[config.mk]
export PLATFORM = asap7
export DESIGN_NAME = mips_multicycle_ctrl
export DESIGN_NICKNAME = d
export VERILOG_FILES = /design/src/rtl/mips_pkg.sv /design/src/rtl/mips_alu_dec.sv /design/src/rtl/mips_multicycle_ctrl.sv
export SDC_FILE = /design/constraint.sdc
export NUM_CORES = 1
export LEC_CHECK = 0
export ABC_AREA = 1
export BUFFER_PORTS_ARGS = -buffer_cell BUFx4_ASAP7_75t_R
export CAP_MARGIN = 15
export CORE_ASPECT_RATIO = 0.8
export CORE_UTILIZATION = 53
export CORNER = WC
export CTS_CLUSTER_DIAMETER = 15
export DETAILED_ROUTE_END_ITERATION = 7
export PLACE_DENSITY = 0.78
export SLEW_MARGIN = 20
export SYNTH_ARGS = -nofsm -noshare
export SYNTH_HDL_FRONTEND = slang
export SYNTH_SLANG_ARGS = --single-unit
export TNS_END_PERCENT = 20
[constraint.sdc]
# times in ps, capacitances in fF
create_clock -name clk -period 479 [get_ports clk]
set_input_delay 23.95 -clock clk [delete_from_list [all_inputs] [get_ports clk]]
set_output_delay 23.95 -clock clk [all_outputs]
set_load 5 [all_outputs]
[src/rtl/mips_pkg.sv]
// mips_pkg: state encoding, opcode/func values and control-field encodings shared by the multi-cycle controller.
package mips_pkg;
  typedef enum logic [3:0] {
    S_IDLE, S_FETCH, S_DECODE, S_MEMADR, S_MEMRD, S_MEMWB, S_MEMWR, S_EXEC,
    S_RWB, S_IEXEC, S_IWB, S_BRANCH, S_JUMP, S_JAL, S_JR, S_TRAP
  } state_t;
  localparam logic [5:0] OP_RTYPE = 6'h00, OP_J = 6'h02, OP_JAL = 6'h03, OP_BEQ = 6'h04,
                         OP_BNE = 6'h05, OP_ADDI = 6'h08, OP_SLTI = 6'h0A, OP_LW = 6'h23, OP_SW = 6'h2B;
  localparam logic [5:0] F_ADD = 6'h20, F_SUB = 6'h22, F_AND = 6'h24, F_OR = 6'h25, F_SLT = 6'h2A, F_JR = 6'h08;
  localparam logic [2:0] ALU_AND = 3'b000, ALU_OR = 3'b001, ALU_ADD = 3'b010, ALU_SUB = 3'b110, ALU_SLT = 3'b111;
  localparam logic [1:0] PC_ALU = 2'b00, PC_ALUOUT = 2'b01, PC_JUMP = 2'b10, PC_RS = 2'b11;
  localparam logic [1:0] RD_RT = 2'b00, RD_RD = 2'b01, RD_RA = 2'b10;
  localparam logic [1:0] WB_ALU = 2'b00, WB_MDR = 2'b01, WB_PC = 2'b10;
  localparam logic [1:0] B_REG = 2'b00, B_FOUR = 2'b01, B_IMM = 2'b10, B_SHL2 = 2'b11;
endpackage

[src/rtl/mips_alu_dec.sv]
// mips_alu_dec: ALU operation per controller state, plus R-type func legality.
module mips_alu_dec
  import mips_pkg::*;
(
  input  state_t      i_state,
  input  logic [5:0]  i_opc,
  input  logic [5:0]  i_func,
  output logic [2:0]  o_alu_op,
  output logic        o_func_ok
);
  logic [2:0] w_rop;
  always_comb begin
    w_rop = ALU_ADD;
    o_func_ok = 1'b1;
    case (i_func)
      F_ADD, F_JR: w_rop = ALU_ADD;
      F_SUB:       w_rop = ALU_SUB;
      F_AND:       w_rop = ALU_AND;
      F_OR:        w_rop = ALU_OR;
      F_SLT:       w_rop = ALU_SLT;
      default:     o_func_ok = 1'b0;
    endcase
  end
  assign o_alu_op = (i_state == S_FETCH || i_state == S_DECODE || i_state == S_MEMADR) ? ALU_ADD :
                    (i_state == S_EXEC)   ? w_rop :
                    (i_state == S_IEXEC)  ? ((i_opc == OP_SLTI) ? ALU_SLT : ALU_ADD) :
                    (i_state == S_BRANCH) ? ALU_SUB : ALU_AND;
endmodule

[src/rtl/mips_multicycle_ctrl.sv]
// mips_multicycle_ctrl: multi-cycle MIPS control FSM with memory req/ready timeout and sticky traps.
// Optional macro MIPS_BNE_EN adds bne (opcode 0x05) as a branch taken on ~zero.
module mips_multicycle_ctrl
  import mips_pkg::*;
#(
  parameter int TIMEOUT = 15,
  parameter int TMO_W   = 4
) (
  input  logic       clk,
  input  logic       rst,
  input  logic [5:0] opc,
  input  logic [5:0] func,
  input  logic       zero,
  input  logic       mem_ready,
  output logic       mem_req,
  output logic       mem_we,
  output logic       iord,
  output logic       ir_write,
  output logic       pc_write,
  output logic [1:0] pc_src,
  output logic       reg_write,
  output logic [1:0] reg_dst,
  output logic [1:0] mem_to_reg,
  output logic       alu_src_a,
  output logic [1:0] alu_src_b,
  output logic [2:0] alu_op,
  output logic       retire,
  output logic       bus_err,
  output logic       illegal
);
  state_t           r_state;
  state_t           w_dec;
  logic [TMO_W-1:0] r_cnt;
  logic             r_bus_err, r_illegal;
  logic             w_func_ok, w_mem_st, w_tmo, w_take;

  mips_alu_dec u_alu_dec (
    .i_state  (r_state),
    .i_opc    (opc),
    .i_func   (func),
    .o_alu_op (alu_op),
    .o_func_ok(w_func_ok)
  );

  assign w_mem_st = (r_state == S_FETCH) || (r_state == S_MEMRD) || (r_state == S_MEMWR);
  assign w_tmo    = (TIMEOUT != 0) && (r_cnt == TMO_W'(TIMEOUT)) && !mem_ready;
  assign bus_err  = r_bus_err;
  assign illegal  = r_illegal;
`ifdef MIPS_BNE_EN
  assign w_take = (opc == OP_BNE) ? ~zero : zero;
`else
  assign w_take = zero;
`endif

  always_comb begin
    w_dec = S_TRAP;
    case (opc)
      OP_LW, OP_SW:     w_dec = S_MEMADR;
      OP_RTYPE:         w_dec = (func == F_JR) ? S_JR : w_func_ok ? S_EXEC : S_TRAP;
      OP_BEQ:           w_dec = S_BRANCH;
`ifdef MIPS_BNE_EN
      OP_BNE:           w_dec = S_BRANCH;
`endif
      OP_J:             w_dec = S_JUMP;
      OP_JAL:           w_dec = S_JAL;
      OP_ADDI, OP_SLTI: w_dec = S_IEXEC;
      default:          w_dec = S_TRAP;
    endcase
  end

  // The wait counter is zero on entry to any memory state because every other state clears it.
  always_ff @(posedge clk or negedge rst) begin
    if (!rst) begin
      r_state   <= S_IDLE;
      r_cnt     <= '0;
      r_bus_err <= 1'b0;
      r_illegal <= 1'b0;
    end else begin
      r_cnt <= (w_mem_st && !mem_ready) ? r_cnt + 1'b1 : '0;
      case (r_state)
        S_IDLE:   r_state <= S_FETCH;
        S_FETCH, S_MEMRD, S_MEMWR: begin
          if (mem_ready) r_state <= (r_state == S_FETCH) ? S_DECODE : (r_state == S_MEMRD) ? S_MEMWB : S_FETCH;
          else if (w_tmo) begin
            r_state   <= S_TRAP;
            r_bus_err <= 1'b1;
          end
        end
        S_DECODE: begin
          r_state <= w_dec;
          if (w_dec == S_TRAP) r_illegal <= 1'b1;
        end
        S_MEMADR: r_state <= (opc == OP_SW) ? S_MEMWR : S_MEMRD;
        S_EXEC:   r_state <= S_RWB;
        S_IEXEC:  r_state <= S_IWB;
        S_TRAP:   r_state <= S_TRAP;
        default:  r_state <= S_FETCH;
      endcase
    end
  end

  always_comb begin
    mem_req = 1'b0; mem_we = 1'b0; iord = 1'b0; ir_write = 1'b0; pc_write = 1'b0;
    pc_src = PC_ALU; reg_write = 1'b0; reg_dst = RD_RT; mem_to_reg = WB_ALU;
    alu_src_a = 1'b0; alu_src_b = B_REG; retire = 1'b0;
    case (r_state)
      S_FETCH:  begin mem_req = 1'b1; alu_src_b = B_FOUR; ir_write = mem_ready; pc_write = mem_ready; pc_src = PC_ALU; end
      S_DECODE: alu_src_b = B_SHL2;
      S_MEMADR: begin alu_src_a = 1'b1; alu_src_b = B_IMM; end
      S_MEMRD:  begin mem_req = 1'b1; iord = 1'b1; end
      S_MEMWB:  begin reg_write = 1'b1; reg_dst = RD_RT; mem_to_reg = WB_MDR; retire = 1'b1; end
      S_MEMWR:  begin mem_req = 1'b1; mem_we = 1'b1; iord = 1'b1; retire = mem_ready; end
      S_EXEC:   begin alu_src_a = 1'b1; alu_src_b = B_REG; end
      S_RWB:    begin reg_write = 1'b1; reg_dst = RD_RD; mem_to_reg = WB_ALU; retire = 1'b1; end
      S_IEXEC:  begin alu_src_a = 1'b1; alu_src_b = B_IMM; end
      S_IWB:    begin reg_write = 1'b1; reg_dst = RD_RT; mem_to_reg = WB_ALU; retire = 1'b1; end
      S_BRANCH: begin alu_src_a = 1'b1; pc_src = PC_ALUOUT; pc_write = w_take; retire = 1'b1; end
      S_JUMP:   begin pc_src = PC_JUMP; pc_write = 1'b1; retire = 1'b1; end
      S_JAL:    begin pc_src = PC_JUMP; pc_write = 1'b1; reg_write = 1'b1; reg_dst = RD_RA; mem_to_reg = WB_PC; retire = 1'b1; end
      S_JR:     begin pc_src = PC_RS; pc_write = 1'b1; retire = 1'b1; end
      default:  ;
    endcase
  end
endmodule

# Word-level counts from Yosys, hierarchy flattened
# Cells that the tools add are included.
# classes
n_reduce_logical	21
muxes	29
bitwise	1
add_sub_neg	1
n_eq_ne	31
# op_table
cell	n
case mux 4 bit (6 select lines)	2
== test 6 bit (second input constant)	7
== test 4 bit (second input constant)	10
two-way mux 3 bit	7
two-way mux 4 bit	5
== test 6 x 4 -> 1 bit (second input constant)	3
== test 4 x 3 -> 1 bit (second input constant)	4
== test 6 x 2 -> 1 bit (second input constant)	2
case mux 2 bit (3 select lines)	2
case mux 3 bit (4 select lines)	1
OR reduction 2 bit	5
== test 4 x 2 -> 1 bit (second input constant)	2
case mux 2 bit (2 select lines)	2
OR reduction 4 bit	2
two-way mux 1 bit	7
OR reduction 7 bit	1
== test 6 x 3 -> 1 bit (second input constant)	1
zero test 6 bit	1
OR reduction 3 bit	2
OR reduction 6 bit	1
adder 4 x 1 -> 4 bit (second input constant)	1
== test 4 x 1 -> 1 bit (second input constant)	1
logical OR 1 bit	4
!= test 3 x 1 -> 1 bit (second input constant)	1
other kinds (8)	9
# totals
out_inout_bits	21
register_bits	10
word_cells	87
input_bits	16

# Logic depth before layout (Yosys ltp)
# Gate-level depths: netlist of run 1.
# depth
ltp_word	8
mapped_depth	9
mapped_depth_nobuf	9

# Modules after synthesis
# Synthesis of run 1 repeated with hierarchy kept, for this count alone.
# hier_totals
cells_unflattened	172
hier_area_um2	19.450
# by_module_without_submodules
mod	instances	cells_per_inst	seq_area_each_um2	area_per_inst_um2
mips_multicycle_ctrl	1	129	3.791	14.595
mips_alu_dec	1	43	0.000	4.855

# Worst setup path after synthesis of run 1
# OpenSTA, ideal clock, no wires.
# synth_path
path_kind	reg2reg
start	reg r_state[0]
end	reg r_state[3]
path_stages_with_launch	10
required_ps	441.5
path_buffers	0
synth_period_minus_slack_ps	413.7
t_arrival_ps	376.3
setup_ps	37.5
slack_ps	65.3
path_cell_list	DFFASRHQNx1 > INVx4 > NAND2x2 > NOR2x2 > INVx4 > NAND2x2 > NAND2x2 > INVx3 > NOR2x1 > AOI21x1
# synth_between
elab_chain_cells	3
word_cells_on_any_way	11
cone_classes	eq/ne: 9; mux: 1; reduce/logical: 1
# synth_lines
element	line_no	rtl
from (decl)	mips_multicycle_ctrl.sv:31	state_t r_state;
from (signal assigned)	mips_multicycle_ctrl.sv:83	if (mem_ready) r_state <= (r_state == S_FETCH) ? S_DECODE : (r_state == S_MEMRD) ? S_MEMWB : S_FETCH;
from (signal assigned)	mips_multicycle_ctrl.sv:90	r_state <= w_dec;
from (signal assigned)	mips_multicycle_ctrl.sv:93	S_MEMADR: r_state <= (opc == OP_SW) ? S_MEMWR : S_MEMRD;
== test 4 x 1 -> 1 bit / == test 4 x 3 -> 1 bit (equally long branches)	mips_multicycle_ctrl.sv:80	case (r_state)
OR reduction 3 bit (no source line)	--	
case mux 4 bit (6 select lines) / != test 3 x 1 -> 1 bit (equally long branches)	--	
# Several ways; a longest one is shown, not always the timed one.
# A chain may end at the register's enable or synchronous reset.

# Worst setup path in the final report of run 1
# layout_path
start	reg r_state[2]
end	out alu_op[2]
# layout_between
elab_chain_cells	5
word_cells_on_any_way	12
cone_classes	eq/ne: 6; mux: 4; reduce/logical: 2
# layout_lines
element	line_no	rtl
== test 4 bit	mips_alu_dec.sv:27	(i_state == S_BRANCH) ? ALU_SUB : ALU_AND;
two-way mux 3 bit	mips_alu_dec.sv:27	
two-way mux 3 bit	mips_alu_dec.sv:26	(i_state == S_IEXEC) ? ((i_opc == OP_SLTI) ? ALU_SLT : ALU_ADD) :
two-way mux 3 bit	mips_alu_dec.sv:25	(i_state == S_EXEC) ? w_rop :
two-way mux 3 bit (*)	mips_alu_dec.sv:24	assign o_alu_op = (i_state == S_FETCH || i_state == S_DECODE || i_state == S_MEMADR) ? ALU_ADD :
to (decl)	mips_multicycle_ctrl.sv:26	output logic [2:0] alu_op,
# Mark *: on every way between the ends. The rest lies on a longest branch, timed or not.

==> impl_metrics.json, run 1 <==
{
  "clkSinkCount": 10,
  "synth_cell_types": 25,
  "clock_latency_ps": 57,
  "setup_violations": 0,
  "cts_resized": 0,
  "regArea_um2": 3.791,
  "place_congestion": 0.4840,
  "routed_wl_um": 346,
  "ir_worst_vdd_uv": 2616,
  "synthArstFlopShare": 1.000,
  "cp_cell_sequence": "INVx2, NOR2x1, INVx1, NOR2x1, AND3x1, OR3x1, BUFx4",
  "yosysSeqAreaShare": 0.2255,
  "cts_buffer_depth": 2,
  "detail-route-antenna-nets": 0,
  "maxSlewHeadroom": 0.7155,
  "dp_hpwl_um": 304.8,
  "drive_above_1_share": 0.3254,
  "ys.flop_type": "DFFASRHQNx1",
  "final.period_utilization": 0.9637,
  "ios": 37,
  "cts_buffers": 3,
  "synth_area_um2": 16.81,
  "syn_to_final_growth_pct": 34.34,
  "totalPowerFinal_uw": 192.8,
  "fin_skew_ps": 4.123,
  "critPathRequiredTime_ps": 455,
  "nets": 227,
  "h-tree-depth": 1,
  "drtIter0Drc": 10,
  "rr_startpoint": "r_state[3]$_DFFE_PN0P_",
  "cp_common_cell": "NOR2x1",
  "p_leak_uw": 0.2761,
  "postSynthCellCount": 155,
  "n_fill_cell": 187,
  "multi_input_area_um2": 11.31,
  "overflow": 0,
  "yosysMostFrequentCell": "NOR2x1",
  "chipHeight_um": 7.037,
  "port_buffers": 36,
  "worst_setup_path_start_kind": "flip-flop",
  "std_cell_rows": 18,
  "synth_seq_cells": 10,
  "status": "complete, no violations",
  "diodes": 0,
  "cp-end-kind": "output port",
  "reg2reg_to": "r_state[0]$_DFFE_PN0P_",
  "ys_warn_count": 1,
  "cts_tree": "built",
  "slowest_stage": "DFFASRHQNx1",
  "hold_slack_ps": 18.56,
  "fp.dieW_um": 8.296,
  "clkSlewWorstSetupHoldPaths_ps": 29,
  "grt_max_degree": 11,
  "wl_per_cell_um": 1.412,
  "slew_viol_final": 0,
  "r2r_cells": 8,
  "synth_area_per_cell_um2": 0.1085,
  "grt.total_usage": 0.07703,
  "power.density_nw_per_um2": 8536,
  "vias": 1397,
  "path_class": "reg -> out",
  "hold_viol_final": 0,
  "yosys.area.top_type_share": 0.2255,
  "slowest_delay_ps": 101,
  "cts_root_buf": "BUFx2",
  "worst_pin_slew_ps": 91.05,
  "core_area_um2": 30.44,
  "path_max_fanout": 5,
  "first_pass_iters": 2,
  "start_util": 0.5522,
  "die_area_um2": 58.38,
  "maxCapViolCount": 0,
  "reg2reg_slack_ps": 58,
  "first_global_vias": 1388,
  "synth_top_area_cell": "DFFASRHQNx1",
  "setup_tns_ps": 0,
  "fmax_mhz": 2166,
  "post-route-min-period_ps": 461.6,
  "avgViaCountPerCell": 5.702,
  "min_path_type": "in -> async",
  "rsz0062_at_grt": "false",
  "yosys-top-cells-count": "NOR2x1, INVx1, NAND2x1",
  "grt_pass1_wl_um": 577,
  "synthTopCellsByArea": "DFFASRHQNx1, NOR2x1, NAND2x1, INVx1, NOR3x1",
  "drc": 0,
  "cp.arrival_ps": 438
}
-- through the flow --
stage            util  cell area (µm²)  worst slack [ps]  cells
3_5_place_dp   0.7174            21.84             56.16    235
3_3_place_gp   0.7174            21.84             66.17    235
4_1_cts        0.7318            22.28             9.989    241
5_1_grt        0.7419            22.58            0.3983    245
6_report       0.7419            22.58             17.39    245
2_1_floorplan       -            17.20             65.27    164
-- cell usage in the layout, fill, tap and decap left out, types with 2 or more instances in the layout --
cell type	netlist	final
DFFASRHQNx1	10	10
NOR3x1	7	7
AND3x1	10	10
AO21x1	6	6
NOR2x1	27	27
INVx2	2	2
NAND3x1	2	2
AND2x2	4	4
AO221x1	2	2
OR3x1	3	3
NAND2x2	4	4
OAI21x1	5	5
INVx1	26	26
NAND2x1	25	25
NOR2x2	2	2
OA21x2	4	4
OR2x2	2	2
INVx4	2	2
BUFx4	0	36
AOI21x1	5	5
BUFx2	1	10
AOI22x1	2	2
TIEHIx1	1	10
-- cells by family after synthesis --
| kind of cell | after synthesis | share of synthesized area |
|---|---|---|
| buffers and inverters | 33 | 0.09887 |
| DFF | 10 | 0.2255 |
| AOI/OAI and AO/OA | 24 | 0.1596 |
| other | 1 | 0.002602 |
| and+or+nand+nor | 87 | 0.5134 |
-- worst max path at each step --
stage	slack (ps)	startpoint	end	cells after the start
6_report	17	r_state[2]$_DFFE_PN0P_	alu_op[2]	7
5_1_grt	0.4	r_state[2]$_DFFE_PN0P_	alu_op[2]	7
4_1_cts	10	r_state[0]$_DFFE_PN0P_	alu_op[2]	6
3_5_place_dp	56	r_state[2]$_DFFE_PN0P_	alu_op[2]	7
3_3_place_gp	66	r_state[0]$_DFFE_PN0P_	r_state[2]$_DFFE_PN0P_	8
2_1_floorplan	65	r_state[0]$_DFFE_PN0P_	r_state[3]$_DFFE_PN0P_	9
-- critical path, delay by kind of cell, from the launching register on --
family	cells	cell delay, ps
buffers and inverters	3	119
flip-flops	1	101
AND/OR/NAND/NOR	4	159
-- routing by layer --
| layer | track usage | wire length (µm) | up-vias |
|---|---|---|---|
| M7 | 0 | 0 | - |
| M6 | 0 | 0 | 0 |
| M5 | 0.02487 | 16 | 0 |
| M4 | 0.03429 | 42 | 18 |
| M3 | 0.1594 | 165 | 79 |
| M2 | 0.1580 | 122 | 717 |
| M1 | - | - | 583 |
-- layout make-up --
class                      instances  share of cell area
multi-input combinational        111              0.5010
tie                               10             0.01937
tap                               36             0.04648
sequential                        10              0.1679
clock buffer                       3            0.009684
inverter                          31             0.06649
timing repair buffer              44              0.1892
-- state kept, by name, summed over array words and instances (netlist names) --
name / cells
r_cnt: 4
illegal: 1
r_state: 4
bus_err: 1
-- power by group --
part	switching, µW	internal (µW)
clock	6.08	5.01
sequential	4.51	22.3
combinational	93.6	61.0
total	104	88.4
-- repair_timing --
action	in CTS	in global routing
setup buffers	1	4
hold buffers	2	0
endpoints found under the hold margin	10	0
endpoints found under the setup margin	2	2
(Power assumes the default switching activity.)
==> run 2, diff against run 1 <==
- CORE_UTILIZATION: 53 -> 40
- PLACE_DENSITY: 0.78 -> 0.62
==> run 2 against run 1 <==
  * Wire length increased by 1.7%
  * Non-clock buffer count increased by 1
  * Critical path type unchanged
  * Final area increased by 1.1%
  * Largest cell class unchanged
  * Via count decreased by 0.50%
  * Largest power group unchanged
==> impl_metrics.json, run 2 (synthesized netlist as in run 1, its figures left out) <==
{
  "setup_violations": 0,
  "overflow": 0,
  "fin_skew_ps": 3.251,
  "top_regs": "r_cnt (4), r_state (4)",
  "cts_root_buf": "BUFx2",
  "cts_tree": "built",
  "fin_ws_ps": 8.603,
  "path_class": "reg -> out",
  "place_congestion": 0.5193,
  "clkSinkCount": 10,
  "dp_hpwl_um": 308,
  "std_cell_rows": 21,
  "post-route-min-period_ps": 470.4,
  "fp.dieW_um": 9.248,
  "design_area_um2": 22.83,
  "port_buffers": 36,
  "dp_slack_ps": 40.50,
  "final.period_utilization": 0.9820,
  "path_max_fanout": 5,
  "regArea_um2": 3.791,
  "p_int_uw": 88.50,
  "placed_cell_area_um2": 22.02,
  "slew_viol_final": 0,
  "cts_buffers": 3,
  "drtIter0Drc": 6,
  "vias": 1390,
  "drc": 0,
  "clkSlewWorstSetupHoldPaths_ps": 27,
  "grt_max_degree": 11,
  "min_path_type": "in -> async",
  "totalPowerFinal_uw": 193.6,
  "mostFrequentLayoutCell": "BUFx4",
  "drt-m2-wl_um": 147,
  "clockPowerShare": 0.057,
  "first_global_vias": 1349,
  "nets": 228,
  "ios": 37,
  "r2r_cells": 9,
  "routed_wl_um": 352,
  "worst_setup_path_start_kind": "flip-flop",
  "power.density_nw_per_um2": 8480,
  "worst_pin_slew_ps": 97.28,
  "p_sw_uw": 104.8,
  "hold_slack_ps": 18.63,
  "grt.total_usage": 0.06271,
  "grt_pass1_wl_um": 585,
  "clock_latency_ps": 57,
  "chipHeight_um": 7.798,
  "critPathRequiredTime_ps": 455,
  "fmax_mhz": 2126,
  "core_area_um2": 40.72,
  "setup_tns_ps": 0,
  "ir_worst_vdd_uv": 2594,
  "avgViaCountPerCell": 5.516,
  "m4RoutedLength_um": 30,
  "switching_share": 0.5415,
  "cp.arrival_ps": 446,
  "cp-end-kind": "output port",
  "rsz0062_at_grt": "true",
  "hold_viol_final": 0,
  "detail-route-antenna-nets": 0,
  "status": "complete, no violations",
  "h-tree-depth": 1,
  "pwr-share-comb": 0.790,
  "multi_input_area_um2": 11.31,
  "maxSlewHeadroom": 0.6960,
  "topRoutingLayerUsed": "M5",
  "die_area_um2": 72.12,
  "first_pass_iters": 2,
  "seqPwrFrac": 0.153,
  "p_leak_uw": 0.2786,
  "n_fill_cell": 271,
  "rr_startpoint": "r_state[2]$_DFFE_PN0P_",
  "dr_wl_m3_um": 156,
  "syn_to_final_growth_pct": 35.82,
  "cts_buffer_depth": 2,
  "cp-endpoint": "alu_op[2]",
  "maxCapViolCount": 0,
  "diodes": 0,
  "mostFrequentLayoutCells": "BUFx4, NOR2x1, INVx1, NAND2x1, BUFx2",
  "reg2reg_slack_ps": 33,
  "wl_per_cell_um": 1.397,
  "crit_start": "r_state[2]$_DFFE_PN0P_",
  "reg2reg_to": "r_state[0]$_DFFE_PN0P_",
  "drive_above_1_share": 0.3333,
  "start_util": 0.4128
}
## run 2: per-stage QoR
step | instances | utilization
final | 252 | 0.5607
after floorplan | 164 | -
after CTS | 247 | 0.5514
after global routing | 252 | 0.5607
after global placement | 241 | 0.5406
after detailed placement | 241 | 0.5406
## run 2: how the worst min path moves through the flow
stage	start	to	cells after the start
final	rst	illegal$_DFFE_PN0P_	3
after global routing	rst	bus_err$_DFFE_PN0P_	3
after CTS	rst	bus_err$_DFFE_PN0P_	3
after detailed placement	rst	bus_err$_DFFE_PN0P_	1
after global placement	rst	bus_err$_DFFE_PN0P_	1
after floorplan	rst	bus_err$_DFFE_PN0P_	0
## run 2: what timing repair did
item / 4_1_cts / 5_1_grt
resized for setup: 0 / 1
endpoints found under the hold margin: 10 / 0
hold buffers: 2 / 0
setup buffers: 1 / 5
setup endpoints to repair: 2 / 3
cloned: 0 / 0
## run 2: layout make-up
class	count	area share
tie	10	0.01916
multi-input combinational	111	0.4955
tap	42	0.05364
timing repair buffer	45	0.1897
sequential	10	0.1660
inverter	31	0.06641
clock buffer	3	0.009579
## run 2: worst max-delay path, stage by stage, from the launching register on
cell	delay (ps)
DFFASRHQNx1	105
INVx2	39
NOR2x1	40
INVx1	37
NOR2x1	38
AND3x1	39
OR3x1	42
BUFx4	48
## run 2: power groups by stage
| stage | registers, µW | clock network, µW | logic, µW |
|---|---|---|---|
| 2_1_floorplan | 28.6 | 0 | 111 |
| 3_3_place_gp | 31.3 | 0 | 147 |
| 3_5_place_dp | 31.4 | 0 | 147 |
| 4_1_cts | 30.1 | 11.2 | 149 |
| 5_1_grt | 30.1 | 12.0 | 160 |
| 6_report | 29.6 | 11.0 | 153 |
## run 2: routing by layer
layer | up-vias | global-route usage
M7 | - | 0
M3 | 68 | 0.1210
M6 | 0 | 0
M1 | 585 | -
M4 | 20 | 0.02639
M5 | 0 | 0.01665
M2 | 717 | 0.1421
==> run 3, diff against run 2 <==
- CELL_PAD_IN_SITES_DETAIL_PLACEMENT: not set -> 0
- CELL_PAD_IN_SITES_GLOBAL_PLACEMENT: not set -> 1
- CORE_UTILIZATION: 40 -> 39
- PLACE_DENSITY: 0.62 -> 0.78
==> run 3 against run 2 <==
  * Register-to-register slack improved by 8 ps
  * Count of clock-buffer cells in the layout unchanged
  * Worst setup slack improved by 5.3 ps
  * Die area increased by 2.0%
  * Sequential share of layout area decreased by 0.16 points
  * Wire length decreased by 0.57%
  * Flip-flop and latch count unchanged
  * Largest power group unchanged
  * Highest routed layer unchanged
==> impl_metrics.json, run 3 (synthesized netlist as in run 1, its figures left out) <==
{
  "p_sw_uw": 104.7,
  "cts_buffers": 3,
  "ios": 37,
  "worst_setup_path_start_kind": "flip-flop",
  "first_global_vias": 1400,
  "clockPowerShare": 0.056,
  "ir_worst_vdd_uv": 2585,
  "mostFrequentLayoutCells": "BUFx4, NOR2x1, INVx1, NAND2x1, BUFx2",
  "placed_cell_area_um2": 21.94,
  "worst_pin_slew_ps": 91.00,
  "fin_skew_ps": 3.945,
  "cts_tree": "built",
  "port_buffers": 36,
  "rr_startpoint": "r_state[2]$_DFFE_PN0P_",
  "dp_hpwl_um": 301.1,
  "whs_endpoint": "r_state[0]$_DFFE_PN0P_",
  "min_path_type": "in -> reg",
  "p_int_uw": 90.49,
  "clkSinkCount": 10,
  "diodes": 0,
  "maxCapViolCount": 0,
  "first_pass_iters": 2,
  "dp_slack_ps": 40.94,
  "start_util": 0.4067,
  "top_regs": "r_cnt (4), r_state (4)",
  "overflow": 0,
  "slew_viol_final": 0,
  "hold_viol_final": 0,
  "drive_above_1_share": 0.3380,
  "chipHeight_um": 7.872,
  "n_fill_cell": 241,
  "std_cell_rows": 21,
  "drtIter0Drc": 8,
  "slowest_stage": "DFFASRHQNx1",
  "place_congestion": 0.5222,
  "syn_to_final_growth_pct": 37.12,
  "clkSlewWorstSetupHoldPaths_ps": 28,
  "grt_pass1_wl_um": 585,
  "cts_buffer_depth": 2,
  "design_area_um2": 23.05,
  "cp.arrival_ps": 441,
  "drc": 0,
  "cts_root_buf": "BUFx2",
  "maxSlewHeadroom": 0.7156,
  "path_class": "reg -> out",
  "fp.dieW_um": 9.340,
  "routed_wl_um": 350,
  "min_from": "mem_ready",
  "totalPowerFinal_uw": 195.5,
  "final.period_utilization": 0.9711,
  "cp_cell_sequence": "INVx2, NOR2x1, INVx1, NOR2x1, AND3x1, OR3x1, BUFx4",
  "pwr-share-comb": 0.805,
  "fin_cells": 255,
  "post-route-min-period_ps": 465.1,
  "dp.cells": 240,
  "wl_per_cell_um": 1.373,
  "cp-end-kind": "output port",
  "seqPwrFrac": 0.139,
  "path_max_fanout": 5,
  "nets": 231,
  "power.density_nw_per_um2": 8482,
  "die_area_um2": 73.52,
  "r2r_cells": 9,
  "reg2reg_to": "r_state[3]$_DFFE_PN0P_",
  "slowest_delay_ps": 104,
  "setup_violations": 0,
  "fmax_mhz": 2150,
  "cp_common_cell": "NOR2x1",
  "mostFrequentLayoutCell": "BUFx4",
  "h-tree-depth": 1,
  "status": "complete, no violations",
  "detail-route-antenna-nets": 0,
  "setup_tns_ps": 0,
  "grt_max_degree": 11,
  "min_path_cells": 4,
  "fin_ws_ps": 13.87,
  "p_leak_uw": 0.2826,
  "critPathRequiredTime_ps": 455,
  "cts_resized": 0,
  "vias": 1416,
  "core_area_um2": 41.33,
  "grt.total_usage": 0.06040,
  "avgViaCountPerCell": 5.553,
  "switching_share": 0.5357,
  "clock_latency_ps": 56,
  "reg2reg_slack_ps": 41
}
[run 3: cell count changes in the layout (fill, tap and decap cells not counted)]
| cell | change |
|---|---|
| BUFx2 | +2 |
| BUFx3 | +1 |
| INVx1 | +1 |
| INVx2 | -1 |
[run 3: layout make-up]
| class | count | area (µm²) | share of cell area |
|---|---|---|---|
| Clock buffer | 3 | 0.2187 | 0.009488 |
| Inverter | 31 | 1.502 | 0.06515 |
| Multi-Input combinational cell | 111 | 11.31 | 0.4908 |
| Tap cell | 42 | 1.225 | 0.05313 |
| Timing Repair Buffer | 48 | 4.564 | 0.1980 |
| Sequential cell | 10 | 3.791 | 0.1645 |
| Tie cell | 10 | 0.4374 | 0.01898 |
[run 3: how the worst max path moves through the flow]
stage,start,endpoint,cells past startpoint
final,r_state[2]$_DFFE_PN0P_,alu_op[2],7
after detailed placement,r_state[2]$_DFFE_PN0P_,alu_op[2],7
after global placement,r_state[2]$_DFFE_PN0P_,alu_op[2],7
after global routing,r_state[2]$_DFFE_PN0P_,alu_op[2],7
after CTS,r_state[0]$_DFFE_PN0P_,alu_op[2],6
after floorplan,r_state[0]$_DFFE_PN0P_,r_state[3]$_DFFE_PN0P_,9
[run 3: through the flow]
step / hold slack [ps] / util
finish: 19.76 / 0.5577
global route: 19.58 / 0.5577
CTS: 19.63 / 0.5450
detailed placement: 30.90 / 0.5309
global placement: 30.78 / 0.5309
floorplan: -4.298 / -
[run 3: metal layers]
| layer | vias up | wire length [µm] | track usage |
|---|---|---|---|
| M5 | 0 | 15 | 0.01224 |
| M1 | 591 | - | - |
| M4 | 19 | 32 | 0.02116 |
| M2 | 732 | 144 | 0.1406 |
| M7 | - | 0 | 0 |
| M6 | 0 | 0 | 0 |
| M3 | 74 | 157 | 0.1199 |
[run 3: critical path, delay by kind of cell, from the launching register on]
kind / cells / cell delay (ps)
buffers and inverters: 3 / 122
AND/OR/NAND/NOR: 4 / 156
flip-flops: 1 / 104
[run 3: what timing repair did]
action,CTS,global route
hold endpoints to repair,10,0
hold buffers,2,0
endpoints found under the setup margin,2,3
setup buffers,3,7
[run 3: power by group through the flow]
stage,registers [µW],clock network [µW],logic [µW]
finish,27.2,10.9,157
floorplan,28.6,0,111
global placement,31.8,0,145
detailed placement,31.9,0,146
CTS,29.8,11.2,151
global route,27.6,11.8,164
